==> src/rtl/hbridge_driver.sv <==
// Full H-bridge gate driver: one leg PWMs with complementary dead time while the
// opposite leg's low side is held on; every polarity change or arm passes through all-off.
module hbridge_driver #(
  parameter int unsigned DEAD_CYCLES = 4,
  parameter int unsigned REV_CYCLES  = 16
) (
  input  logic clk,
  input  logic reset,
  input  logic enable,
  input  logic sign,
  input  logic carrier,
  output logic hiA,
  output logic loA,
  output logic hiB,
  output logic loB,
  output logic active
);

  typedef enum logic [1:0] {
    ST_OFF     = 2'd0,
    ST_REVERSE = 2'd1,
    ST_POS     = 2'd2,
    ST_NEG     = 2'd3
  } state_e;

  typedef struct packed {
    logic       hi;
    logic       lo;
    logic [3:0] dcnt;
  } leg_t;

  localparam logic [3:0] DEAD_MAX = 4'(DEAD_CYCLES);
  localparam logic [7:0] REV_LAST = 8'(REV_CYCLES - 1);
  localparam leg_t       LEG_STATIC_LOW = '{hi: 1'b0, lo: 1'b1, dcnt: 4'd0};
  localparam leg_t       LEG_PRESET     = '{hi: 1'b0, lo: 1'b0, dcnt: DEAD_MAX};

  state_e     state_q, state_d;
  logic       target_q, target_d;
  logic [7:0] revcnt_q, revcnt_d;
  leg_t       leg_a_q, leg_a_d;
  leg_t       leg_b_q, leg_b_d;
  logic       active_q, active_d;
  logic       enable_q, sign_q, carrier_q;

  // Dead counter: cleared while a gate conducts, otherwise counts up and saturates.
  function automatic logic [3:0] dead_next(input leg_t cur);
    logic [3:0] nxt;
    if (cur.hi || cur.lo) begin
      nxt = 4'd0;
    end else if (cur.dcnt >= DEAD_MAX) begin
      nxt = DEAD_MAX;
    end else begin
      nxt = cur.dcnt + 4'd1;
    end
    return nxt;
  endfunction

  // A mismatching gate drops at once; the wanted gate rises only after a full dead interval.
  function automatic leg_t leg_step(input leg_t cur, input logic want_hi);
    leg_t nxt;
    nxt.dcnt = dead_next(cur);
    if (!cur.hi && !cur.lo && (nxt.dcnt == DEAD_MAX)) begin
      nxt.hi = want_hi;
      nxt.lo = ~want_hi;
    end else begin
      nxt.hi = cur.hi & want_hi;
      nxt.lo = cur.lo & ~want_hi;
    end
    return nxt;
  endfunction

  // Next-state and gate decode; every path defaults to all gates off.
  always_comb begin
    state_d  = state_q;
    target_d = target_q;
    revcnt_d = revcnt_q;
    leg_a_d  = '{hi: 1'b0, lo: 1'b0, dcnt: dead_next(leg_a_q)};
    leg_b_d  = '{hi: 1'b0, lo: 1'b0, dcnt: dead_next(leg_b_q)};
    if (!enable_q) begin
      state_d  = ST_OFF;
      revcnt_d = 8'd0;
    end else begin
      case (state_q)
        ST_OFF: begin
          state_d  = ST_REVERSE;
          target_d = sign_q;
          revcnt_d = 8'd0;
        end
        ST_REVERSE: begin
          target_d = sign_q;
          revcnt_d = revcnt_q + 8'd1;
          if (revcnt_q == REV_LAST) begin
            revcnt_d = 8'd0;
            if (target_q) begin
              state_d = ST_NEG;
              leg_a_d = LEG_STATIC_LOW;
              leg_b_d = leg_step(LEG_PRESET, carrier_q);
            end else begin
              state_d = ST_POS;
              leg_a_d = leg_step(LEG_PRESET, carrier_q);
              leg_b_d = LEG_STATIC_LOW;
            end
          end else begin
            state_d = ST_REVERSE;
          end
        end
        ST_POS: begin
          if (sign_q) begin
            state_d  = ST_REVERSE;
            revcnt_d = 8'd0;
          end else begin
            leg_a_d = leg_step(leg_a_q, carrier_q);
            leg_b_d = LEG_STATIC_LOW;
          end
        end
        ST_NEG: begin
          if (!sign_q) begin
            state_d  = ST_REVERSE;
            revcnt_d = 8'd0;
          end else begin
            leg_a_d = LEG_STATIC_LOW;
            leg_b_d = leg_step(leg_b_q, carrier_q);
          end
        end
        default: begin
          state_d  = ST_OFF;
          revcnt_d = 8'd0;
        end
      endcase
    end
    active_d = (state_d == ST_POS) || (state_d == ST_NEG);
  end

  // Input capture and all state/output registers.
  always_ff @(posedge clk) begin
    if (reset) begin
      enable_q  <= 1'b0;
      sign_q    <= 1'b0;
      carrier_q <= 1'b0;
      state_q   <= ST_OFF;
      target_q  <= 1'b0;
      revcnt_q  <= 8'd0;
      leg_a_q   <= '0;
      leg_b_q   <= '0;
      active_q  <= 1'b0;
    end else begin
      enable_q  <= enable;
      sign_q    <= sign;
      carrier_q <= carrier;
      state_q   <= state_d;
      target_q  <= target_d;
      revcnt_q  <= revcnt_d;
      leg_a_q   <= leg_a_d;
      leg_b_q   <= leg_b_d;
      active_q  <= active_d;
    end
  end

  assign hiA    = leg_a_q.hi;
  assign loA    = leg_a_q.lo;
  assign hiB    = leg_b_q.hi;
  assign loB    = leg_b_q.lo;
  assign active = active_q;

endmodule

==> config.mk <==
export PLATFORM = ihp-sg13g2
export DESIGN_NAME = hbridge_driver
export DESIGN_NICKNAME = d
export VERILOG_FILES = /design/src/rtl/hbridge_driver.sv
export SDC_FILE = /design/constraint.sdc
export NUM_CORES = 1
export LEC_CHECK = 0
export BUFFER_PORTS_ARGS = -buffer_cell sg13g2_buf_2
export CAP_MARGIN = 20
export CORE_MARGIN = 20
export CORE_UTILIZATION = 54
export CTS_BUF_LIST = sg13g2_buf_8
export CTS_CLUSTER_SIZE = 5
export DETAILED_ROUTE_END_ITERATION = 8
export MAX_ROUTING_LAYER = Metal4
export PLACE_DENSITY_LB_ADDON = 0.08
export SYNTH_ARGS = -nofsm -noshare
export SYNTH_HDL_FRONTEND = slang
export SYNTH_SLANG_ARGS = --single-unit
==> constraint.sdc <==
create_clock -name clk -period 0.9 [get_ports clk]
set_input_delay 0.27 -clock clk [delete_from_list [all_inputs] [get_ports clk]]
set_output_delay 0.27 -clock clk [all_outputs]
set_load 0.05 [all_outputs]
# --- Yosys cells after proc, flatten, opt, wreduce, memory -nomap -nowiden ---
# Index checks and enable logic that the tools add are counted.
op_classes:
  mux: 34
  eq_ne: 10
  addsub: 3
  n_reduce_logical: 16
  order_cmp: 2
  n_bitwise: 6
op_table:
  columns: ["operator", "count"]
  rows:
  - ["two-way mux 4 bit", 12]
  - ["two-way mux 6 bit", 6]
  - ["case mux 6 bit (3 select lines)", 2]
  - ["case mux 8 bit (4 select lines)", 1]
  - ["two-way mux 8 bit", 3]
  - ["two-way mux 2 bit", 6]
  - ["two-way mux 5 bit", 2]
  - ["adder 4 x 1 -> 4 bit (second input constant)", 2]
  - ["adder 8 x 1 -> 8 bit (second input constant)", 1]
  - ["== test 2 bit (second input constant)", 4]
  - ["== test 4 x 3 -> 1 bit (second input constant)", 2]
  - ["== test 8 x 4 -> 1 bit (second input constant)", 1]
  - ["greater-or-equal comparator 4 x 3 -> 1 bit (second input constant)", 2]
  - ["case mux 2 bit (4 select lines)", 1]
  - ["bitwise AND 1 bit", 4]
  - ["logical AND 1 bit", 4]
  - ["zero test 1 bit", 4]
  - ["inequality test 2 bit (second input constant)", 2]
  - ["AND reduction 2 bit", 2]
  - ["OR reduction 2 bit", 2]
  - ["logical OR 1 bit", 3]
  - ["== test 2 x 1 -> 1 bit (second input constant)", 1]
  - ["zero test 2 bit", 1]
  - ["inverter 1 bit", 2]
  - ["two-way mux 1 bit", 1]
word_totals:
  reg_bits: 27
  out_inout_bits: 5

# --- Logic depth before layout (Yosys ltp) ---
# Gate-level depths: netlist of run 1.
logic_depth:
  word_depth: 12
  ltp_mapped: 6
  mapped_depth_nobuf: 4

# --- Worst setup path before layout of run 1 ---
# Ideal clock, no wire load.
synth_timing:
  path_type: "register -> register"
  startpoint: "register, netlist name active"
  endpoint: "register revcnt_q[1]"
  setup_time_ns: 0.124
  period_less_slack_ns: 1.034
  path_stages_with_launch: 6
  slack_ns: -0.134
  t_required_ns: 0.776
  arrival_time_ns: 0.910
  path_cell_list: "dfrbpq_1 > buf_4 > nand2b_1 > or2_1 > a21o_1 > a21oi_1"
synth_lines:
  columns: ["element", "line", "text"]
  rows:
  - ["end signal: assignment", "152", "revcnt_q <= revcnt_d;"]
  - ["end: declaration", "39", "logic [7:0] revcnt_q, revcnt_d;"]

# --- Worst setup path after layout of run 1 ---
layout_timing:
  startpoint: "register revcnt_q[5]"
  endpoint: "register leg_b_q[2] (netlist bit)"
layout_between:
  elab_chain_cells: 4
layout_rtl:
  columns: ["element", "line", "text"]
  rows:
  - ["== test 8 x 4 -> 1 bit", "92", "if (revcnt_q == REV_LAST) begin"]
  - ["two-way mux 6 bit", "92", null]
  - ["case mux 6 bit (3 select lines)", "83", "case (state_q)"]
  - ["two-way mux 4 bit", "79", "if (!enable_q) begin"]
  - ["end signal: assignment", "154", "leg_b_q <= leg_b_d;"]
  - ["end: declaration", "41", "leg_t leg_b_q, leg_b_d;"]
# No other way between the ends.
# A chain may end at the register's enable or synchronous reset.

==> reports/qor.yml, run 1 <==
outcome:
  status: "finished, violations left"
  violations: "negative setup slack"
route:
  metal4_length_um: 68
  drt-vias-per-instance: 5.25
  metal3_length_um: 1640
  route.vias.total: 1112
  drt_iter0_markers: 78
  wl_per_cell_um: 19.1
  ant_nets: 0
  metal2Wirelength_um: 2330
  routed_wl_um: 4040
  drc_errors: 0
  dr.pass1.iters: 4
synth:
  yosys_warnings: 1
  syn_inst: 140
  avgSynthCellArea_um2: 16.5
  synthesis.area_um2: 2310
  yosysSeqAreaShare_pct: 50.9
  synth-seq-cells: 24
  synthDistinctLibCells: 31
sta:
  period_share_pct: 103
  slew_headroom_pct: 92.2
  fin_crit_ns: 0.928
  setup_viol: 5
  tns_ns: -0.0983
  hold_viol_final: 0
  rsz0062_at_grt: "yes"
  drv_fanout: 0
  setup_slack_ns: -0.0281
  fmax_mhz: 1080
  tightest_slew_ns: 0.197
  finalClockSkew_ns: 0.00544
  whs_ns: 0.275
  slew_viol_final: 0
die:
  io-pin-count: 10
  die_w_um: 105
  initial_core_util_pct: 59.0
  taps: 0
  rows: 16
  fp.coreArea_um2: 3920
  die_h_um: 105
  dieArea_um2: 11100
critical_path:
  cpPeakStageDelay_ns: 0.24
  cp_cell_sequence: "or4_1 > buf_1 > nor4_2 > nor4_1 > or2_1"
  crit_buf_inv: 1
  cp_slowest_cell: "or4_1"
  r2r_slack_ns: -0.03
  critPathArrivalTime_ns: 0.96
  crit_type: "reg -> reg"
  rr_startpoint: "revcnt_q[5]"
  cp_max_fo: 3
  cp-start-kind: "flip-flop"
  reg2reg_depth: 5
  path_delay_family: "simple AND/OR/NAND/NOR gates"
  r2r_end: "leg_b_q[2]"
  endpoint_kind: "flip-flop"
  critPathRequiredTime_ns: 0.93
global_route:
  grt_busiest_layer: "Metal2"
  grt_use_total_pct: 7.46
  gr-total-overflow: 0
  metal4_usage_pct: 0
  antenna_found_initial: 0
  grt_pass1_wl_um: 6470
  use_metal2_pct: 14.5
  use_metal3_pct: 7.74
  grt_max_degree: 9
  grt_pass1_vias: 1141
cells_and_area:
  nets: 216
  n_antenna_cell: 0
  finalInstanceArea_um2: 3070
  final_cell_mix: "24 x tiehi, 22 x buf_1, 19 x buf_2, 17 x dfrbpq_1, 15 x a21oi_1"
  final_util_pct: 78.3
  instances_no_fill: 212
  syn2layout_area_growth_pct: 32.8
  final_common_cell: "tiehi"
  drive_gt1_share_pct: 25.0
clock_network:
  numCtsBuffers: 5
  clock_latency_ns: 0.14
  clk_path_buf_depth: 2
  clock-sinks: 24
  cts_tree: "built"
  hold_buffers: 0
  clockRootBuffer: "buf_8"
  clk_pin_slew_ns: 0.03
  htreeDepth: 2
placed_design:
  hpwl_um: 3050
  dp.cells: 196
  io_buffers: 9
  place_area_um2: 2720
  gp_congestion: 0.590
min_path:
  worstHoldPathCells: 1
  hp-start: "leg_a_q[2]"
  min_path_type: "reg -> reg"
  min_to: "leg_a_q[1]"
power:
  p_leak_nw: 68.7
  pwr_density_cell_nw_per_um2: 752
  vdd_ir_drop_max_mv: 6.84
run:
  cap_violations: 0
how the worst max path moves through the flow:
stage	start	endpoint	slack (ns)	cells past startpoint
3_5_place_dp	revcnt_q[2]	leg_b_q[1]	-0.09	4
3_3_place_gp	revcnt_q[2]	leg_b_q[1]	-0.05	4
5_1_grt	revcnt_q[5]	hiA	-0.08	4
6_report	revcnt_q[5]	leg_b_q[2]	-0.03	5
2_1_floorplan	active	revcnt_q[1]	-0.004	5
4_1_cts	revcnt_q[7]	hiA	-0.02	4
cell type report:
cell class / instances / area [um^2]
multi-input combinational: 103 / 1090
tie: 24 / 174
clock buffer: 5 / 118
sequential: 24 / 1190
fill: 180 / 849
clock inverter: 3 / 16.3
inverter: 7 / 38.1
timing repair buffer: 46 / 441
flip-flops by register name (all words and copies together) (netlist names):
signal,count
revcnt_q,8
leg_a_q,3
leg_b_q,3
active,1
carrier_q,1
enable_q,1
hiA,1
hiB,1
loA,1
loB,1
sign_q,1
state_q,1
target_q,1
worst register-to-register path, stage by stage, from the launching register on:
cell and delay (ns):
dfrbpq_2 0.19, or4_1 0.24, buf_1 0.09, nor4_2 0.10
nor4_1 0.08, or2_1 0.11
logic make-up (layout without fill, tap and decap cells):
family / after synthesis / after routing / share of synthesized area, %
flops: 24 / 24 / 50.9
simple gates: 63 / 63 / 27.1
compound gates: 36 / 36 / 14.6
buf+inv: 12 / 61 / 4.63
xor+xnor: 4 / 4 / 2.51
other cells: 1 / 24 / 0.314
cell usage after synthesis (all sizes together):
| cell | instances | area [um^2] |
|---|---|---|
| and2 | 2 | 18.1 |
| a21oi | 19 | 172 |
| nand2 | 9 | 65.3 |
| tiehi | 1 | 7.26 |
| nand3b | 6 | 76.2 |
| and4 | 1 | 14.5 |
| nor2 | 10 | 72.6 |
| xnor2 | 4 | 58.1 |
| nor4 | 6 | 76.2 |
| and3 | 1 | 12.7 |
| nand4 | 1 | 10.9 |
| nor2b | 4 | 36.3 |
| a21o | 1 | 12.7 |
| nor3 | 8 | 79.8 |
| inv | 7 | 38.1 |
| or4 | 2 | 29.0 |
| a221oi | 1 | 14.5 |
| a22oi | 1 | 10.8 |
| buf | 5 | 68.9 |
| nand2b | 5 | 50.8 |
| nand3 | 3 | 27.2 |
| o21ai | 14 | 127 |
| dfrbpq | 24 | 1180 |
| or3 | 3 | 38.1 |
| or2 | 2 | 18.1 |
stage by stage:
stage               power, mW  setup slack [ns]
finish                   2.31           -0.0281
global route             2.37           -0.0783
CTS                      2.30           -0.0207
detailed placement       1.62           -0.0947
global placement         1.61           -0.0504
floorplan                1.59          -0.00436
layer usage:
| layer | share of wire [%] | up-vias |
|---|---|---|
| Metal4 | 1.7 | 0 |
| Metal1 | - | 632 |
| Metal2 | 58 | 470 |
| Metal5 | 0 | - |
| Metal3 | 41 | 10 |
where the power goes:
part | switching [mW] | total (mW) | internal (mW)
clock network | 0.270 | 0.690 | 0.420
registers | 0.0198 | 1.51 | 1.49
logic | 0.0567 | 0.106 | 0.0488
timing repair:
| action | CTS | global route |
|---|---|---|
| pin swaps | 10 | 15 |
| endpoints found under the setup margin | 14 | 18 |
| gates resized for setup | 10 | 25 |
| setup buffers | 5 | 4 |
No activity file was read; power rests on OpenSTA's default activity.
==> inputs of run 2 (changes only) <==
--- a/config.mk
+++ b/config.mk
@@ -14,6 +14,8 @@
 export DETAILED_ROUTE_END_ITERATION = 8
 export MAX_ROUTING_LAYER = Metal4
 export PLACE_DENSITY_LB_ADDON = 0.08
+export REMOVE_ABC_BUFFERS = 1
+export SKIP_LAST_GASP = 1
 export SYNTH_ARGS = -nofsm -noshare
 export SYNTH_HDL_FRONTEND = slang
 export SYNTH_SLANG_ARGS = --single-unit
==> reports/qor.yml, run 2 (synthesis gave the netlist of run 1 again) <==
route:
  drt-vias-per-instance: 5.67  # was 5.25
  dr.pass1.iters: 4  # unchanged
  metal4_length_um: 154  # was 68 um
  routed_wl_um: 4200  # was 4040 um
  metal2Wirelength_um: 2340  # was 2330 um
  route.vias.total: 1179  # was 1112
  ant_nets: 0  # unchanged
  drt_iter0_markers: 97  # was 78
  wl_per_cell_um: 20.2  # was 19.1 um
  drc_errors: 0  # unchanged
  metal3_length_um: 1700  # was 1640 um
cells_and_area:
  final_common_cell: "tiehi"  # unchanged
  finalInstanceArea_um2: 3080  # was 3070 um^2
  n_antenna_cell: 0  # unchanged
  largest_reg_flops: 8  # unchanged
  final_util_pct: 78.6  # was 78.3%
  nets: 215  # was 216
  multi_input_area_um2: 1120  # was 1090 um^2
  syn2layout_area_growth_pct: 33.3  # was 32.8%
  final_cell_mix: "24 x tiehi, 23 x buf_1, 15 x dfrbpq_1, 15 x buf_2, 14 x o21ai_1"  # was 24 x tiehi, 22 x buf_1, 19 x buf_2, 17 x dfrbpq_1, 15 x a21oi_1
  drive_gt1_share_pct: 27.4  # was 25.0%
  fillers: 162  # was 180
  regMostFlops: "revcnt_q"  # unchanged
  regArea_um2: 1190  # about the same
  largestRegisters: "revcnt_q: 8 flops, leg_a_q: 3 flops, leg_b_q: 3 flops"  # unchanged
  instances_no_fill: 208  # was 212
global_route:
  grt_pass1_vias: 1189  # was 1141
  gr-total-overflow: 0  # unchanged
  grt_pass1_wl_um: 6830  # was 6470 um
  grt_use_total_pct: 7.95  # was 7.46%
  grt_max_degree: 9  # unchanged
  antenna_found_initial: 0  # unchanged
sta:
  tns_ns: -0.416  # was -0.0983 ns
  hold_viol_final: 0  # unchanged
  tightest_slew_ns: 0.197  # about the same
  setup_viol: 10  # was 5
  rsz0062_at_grt: "yes"  # unchanged
  period_share_pct: 109  # was 103%
  fin_crit_ns: 0.984  # was 0.928 ns
  drv_fanout: 0  # unchanged
  fmax_mhz: 1020  # was 1080 MHz
  slew_headroom_pct: 92.1  # was 92.2%
  slew_viol_final: 0  # unchanged
  finalClockSkew_ns: 0.00174  # was 0.00544 ns
  setup_slack_ns: -0.0839  # was -0.0281 ns
critical_path:
  crit_type: "reg -> reg"  # unchanged
  cp_cell_sequence: "or4_1 > nor4_1 > o21ai_1 > a21oi_1"  # was or4_1 > buf_1 > nor4_2 > nor4_1 > or2_1
  cp_slowest_cell: "or4_1"  # unchanged
  crit_buf_inv: 0  # was 1
  cp-start-kind: "flip-flop"  # unchanged
  r2r_slack_ns: -0.08  # was -0.03 ns
  critPathRequiredTime_ns: 0.92  # was 0.93 ns
  path_delay_family: "simple AND/OR/NAND/NOR gates"  # unchanged
  cp_max_fo: 3  # unchanged
  cpPeakStageDelay_ns: 0.26  # was 0.24 ns
  endpoint_kind: "flip-flop"  # unchanged
  critPathArrivalTime_ns: 1.00  # was 0.96 ns
placed_design:
  hpwl_um: 3020  # was 3050 um
  place_area_um2: 2730  # was 2720 um^2
  io_buffers: 9  # unchanged
  dp.cells: 196  # unchanged
  gp_congestion: 0.582  # was 0.590
clock_network:
  hold_buffers: 0  # unchanged
  clk_pin_slew_ns: 0.03  # about the same
  clock_latency_ns: 0.14  # about the same
  numCtsBuffers: 5  # unchanged
  cts_tree: "built"  # unchanged
  clk_path_buf_depth: 2  # unchanged
  clockRootBuffer: "buf_8"  # unchanged
  htreeDepth: 2  # unchanged
  clock-sinks: 24  # unchanged
die:
  io-pin-count: 10  # unchanged
  dieArea_um2: 11100  # unchanged
  initial_core_util_pct: 59.0  # unchanged
  die_w_um: 105  # unchanged
  fp.coreArea_um2: 3920  # unchanged
  taps: 0  # unchanged
  rows: 16  # unchanged
  die_h_um: 105  # unchanged
run:
  cap_violations: 0  # unchanged
power:
  pwr_density_cell_nw_per_um2: 739  # was 752 nW/um^2
  seqPwrFrac_pct: 66.5  # was 65.6%
  swShare_pct: 14.3  # was 15.0%
  p_leak_nw: 72.0  # was 68.7 nW
  combPwrFrac_pct: 4.7  # was 4.6%
  p_sw_mw: 0.325  # was 0.346 mW
  clockPowerShare_pct: 28.7  # was 29.9%
  total_power_mw: 2.28  # was 2.31 mW
  p_int_mw: 1.95  # was 1.96 mW
  vdd_ir_drop_max_mv: 7.92  # was 6.84 mV
outcome:
  violations: "negative setup slack"  # unchanged
  status: "finished, violations left"  # unchanged
min_path:
  min_path_type: "in -> reg"  # was reg -> reg
-- run 2: worst register-to-register path, stage delays in order, from the launching register on --
cell and delay (ns):
dfrbpq_2 0.19, or4_1 0.26, nor4_1 0.22, o21ai_1 0.12, a21oi_1 0.08
-- run 2: repair_timing --
item / in CTS / in global routing
setup buffers: 4 / 4
gates resized for setup: 10 / 29
pin swaps: 7 / 17
endpoints found under the setup margin: 15 / 20
-- run 2: cell type report --
class / instances / share of cell area (%)
Multi-Input combinational cell: 103 / 36.3
Sequential cell: 24 / 38.7
Tie cell: 24 / 5.65
Timing Repair Buffer: 45 / 14.3
Inverter: 7 / 1.24
Clock buffer: 5 / 3.83
-- run 2: worst paths after layout --
kind / depth (start not counted) / end / start
worst max register to register: 4 / loA / revcnt_q[7]
worst min-delay path: 2 / carrier_q / carrier
worst max-delay path: 4 / loA / revcnt_q[7]
worst min register to register: 1 / leg_a_q[1] / leg_a_q[2]
-- run 2: through the flow --
| stage | hold WS [ns] | worst slack, ns |
|---|---|---|
| after CTS | 0.270 | -0.0324 |
| after detailed placement | 0.269 | -0.0521 |
| after global routing | 0.270 | -0.120 |
| final | 0.277 | -0.0839 |
| after floorplan | 0.248 | -0.136 |
| after global placement | 0.257 | -0.0527 |
-- run 2: layer usage --
layer,up-vias,GRT usage (%),part of all wire (%)
Metal1,631,-,-
Metal2,515,14.8,56
Metal3,33,8.63,41
Metal4,0,0.179,3.7
Metal5,-,-,0
-- run 2: power by group through the flow --
stage,clock [mW],combinational [mW],sequential [mW]
floorplan,0,0.0627,1.52
global placement,0,0.0899,1.52
detailed placement,0,0.0923,1.52
CTS,0.672,0.0938,1.51
global route,0.710,0.122,1.52
finish,0.654,0.108,1.52
==> inputs of run 3 (changes only) <==
--- a/config.mk
+++ b/config.mk
@@ -6,7 +6,7 @@
 export NUM_CORES = 1
 export LEC_CHECK = 0
 export BUFFER_PORTS_ARGS = -buffer_cell sg13g2_buf_2
-export CAP_MARGIN = 20
+export CAP_MARGIN = 5
 export CORE_MARGIN = 20
 export CORE_UTILIZATION = 54
 export CTS_BUF_LIST = sg13g2_buf_8
==> constraint.sdc (replaced) <==
create_clock -name clk -period 0.8 [get_ports clk]
set_input_delay 0.24 -clock clk [delete_from_list [all_inputs] [get_ports clk]]
set_output_delay 0.24 -clock clk [all_outputs]
set_load 0.05 [all_outputs]
==> reports/qor.yml, run 3 (synthesis gave the netlist of run 1 again) <==
die:
  die_h_um: 105  # unchanged
  initial_core_util_pct: 59.0  # unchanged
  fp.coreArea_um2: 3920  # unchanged
  taps: 0  # unchanged
  dieArea_um2: 11100  # unchanged
  die_w_um: 105  # unchanged
  io-pin-count: 10  # unchanged
  rows: 16  # unchanged
cells_and_area:
  drive_gt1_share_pct: 26.2  # was 27.4%
  largestRegisters: "revcnt_q: 8 flops, leg_a_q: 3 flops, leg_b_q: 3 flops"  # unchanged
  final_common_cell: "buf_1"  # was tiehi
  final_cell_mix: "39 x buf_1, 24 x tiehi, 16 x dfrbpq_1, 15 x buf_2, 14 x o21ai_1"  # was 24 x tiehi, 23 x buf_1, 15 x dfrbpq_1, 15 x buf_2, 14 x o21ai_1
  nets: 232  # was 215
  syn2layout_area_growth_pct: 40.7  # was 33.3%
  largest_reg_flops: 8  # unchanged
  regMostFlops: "revcnt_q"  # unchanged
  instances_no_fill: 225  # was 208
  n_antenna_cell: 0  # unchanged
critical_path:
  cpPeakStageDelay_ns: 0.27  # was 0.26 ns
  cp-start-kind: "flip-flop"  # unchanged
  crit_type: "reg -> reg"  # unchanged
  crit_buf_inv: 1  # was 0
  critPathArrivalTime_ns: 0.99  # was 1.00 ns
  cp_cell_sequence: "or4_1 > buf_1 > nor4_2 > o21ai_1 > a21oi_1"  # was or4_1 > nor4_1 > o21ai_1 > a21oi_1
  cp_slowest_cell: "or4_1"  # unchanged
  cp_max_fo: 3  # unchanged
  critPathRequiredTime_ns: 0.81  # was 0.92 ns
  path_delay_family: "simple AND/OR/NAND/NOR gates"  # unchanged
  endpoint_kind: "flip-flop"  # unchanged
sta:
  rsz0062_at_grt: "yes"  # unchanged
  setup_viol: 20  # was 10
  drv_fanout: 0  # unchanged
  fmax_mhz: 1020  # about the same
  tightest_slew_ns: 0.211  # was 0.197 ns
  period_share_pct: 122  # was 109%
  slew_viol_final: 0  # unchanged
  setup_slack_ns: -0.177  # was -0.0839 ns
  tns_ns: -2.43  # was -0.416 ns
  finalClockSkew_ns: 0.00202  # was 0.00174 ns
  whs_ns: 0.247  # was 0.277 ns
  fin_crit_ns: 0.977  # was 0.984 ns
  hold_viol_final: 0  # unchanged
  slew_headroom_pct: 91.6  # was 92.1%
route:
  drt-vias-per-instance: 5.79  # was 5.67
  ant_nets: 0  # unchanged
  dr.pass1.iters: 4  # unchanged
  drc_errors: 0  # unchanged
  routed_wl_um: 4670  # was 4200 um
  drt_iter0_markers: 110  # was 97
  route.vias.total: 1303  # was 1179
  wl_per_cell_um: 20.8  # was 20.2 um
power:
  p_int_mw: 2.20  # was 1.95 mW
  p_leak_nw: 68.3  # was 72.0 nW
  p_sw_mw: 0.387  # was 0.325 mW
  vdd_ir_drop_max_mv: 6.78  # was 7.92 mV
  pwr_density_cell_nw_per_um2: 796  # was 739 nW/um^2
  seqPwrFrac_pct: 65.8  # was 66.5%
  clockPowerShare_pct: 29.1  # was 28.7%
  swShare_pct: 14.9  # was 14.3%
  combPwrFrac_pct: 5.1  # was 4.7%
clock_network:
  clock_latency_ns: 0.14  # about the same
  clk_path_buf_depth: 2  # unchanged
  cts_tree: "built"  # unchanged
  hold_buffers: 0  # unchanged
  clock-sinks: 24  # unchanged
  htreeDepth: 2  # unchanged
  numCtsBuffers: 5  # unchanged
  clockRootBuffer: "buf_8"  # unchanged
  clk_pin_slew_ns: 0.03  # about the same
placed_design:
  dp.cells: 204  # was 196
  io_buffers: 9  # unchanged
  hpwl_um: 2980  # was 3020 um
  dp_slack_ns: -0.170  # was -0.0521 ns
  gp_congestion: 0.592  # was 0.582
outcome:
  status: "finished, violations left"  # unchanged
  violations: "negative setup slack"  # unchanged
global_route:
  antenna_found_initial: 0  # unchanged
  grt_pass1_wl_um: 7260  # was 6830 um
  grt_pass1_vias: 1287  # was 1189
  grt_max_degree: 9  # unchanged
  grt_use_total_pct: 8.41  # was 7.95%
  gr-total-overflow: 0  # unchanged
run:
  cap_violations: 0  # unchanged
min_path:
  min_path_type: "in -> reg"  # unchanged
-- run 3: through the flow --
step | instance area, um^2 | power (mW) | utilization (%)
final | 3250 | 2.59 | 83.0
after global routing | 3250 | 2.67 | 83.0
after CTS | 3130 | 2.58 | 79.8
after detailed placement | 2790 | 1.82 | 71.2
after global placement | 2790 | 1.82 | 71.2
after floorplan | 2410 | 1.78 | -
-- run 3: timing repair --
item	CTS	global route
setup buffers	11	7
pin swaps	23	14
cloned	0	0
gates resized for setup	27	15
setup endpoints to repair	21	21
-- run 3: power by group through the flow --
stage	Sequential (mW)	Combinational (mW)	Clock (mW)
floorplan	1.71	0.0706	0
global placement	1.71	0.108	0
detailed placement	1.71	0.109	0
CTS	1.70	0.119	0.760
global route	1.71	0.147	0.813
finish	1.70	0.131	0.754
-- run 3: layout make-up --
type                       instances  area (um^2)
multi-input combinational        103         1130
inverter                           7         38.1
fill                             132          666
clock buffer                       5          118
tie                               24          174
sequential                        24         1190
timing repair buffer              62          599
-- run 3: worst paths after layout --
kind	start	endpoint	slack, ns	cells past startpoint
worst max register to register	revcnt_q[6]	loA	-0.18	5
worst min register to register	leg_a_q[2]	leg_a_q[1]	0.27	1
worst max-delay path	revcnt_q[6]	loA	-0.18	5
worst min-delay path	sign	sign_q	0.25	2
-- run 3: routing by layer --
| metal | part of all wire (%) | vias up | wire [um] | GRT usage, % |
|---|---|---|---|---|
| Metal5 | 0 | - | 0 | - |
| Metal1 | - | 661 | - | - |
| Metal4 | 6.2 | 0 | 288 | 0 |
| Metal3 | 40 | 52 | 1850 | 8.83 |
| Metal2 | 54 | 590 | 2530 | 16.2 |
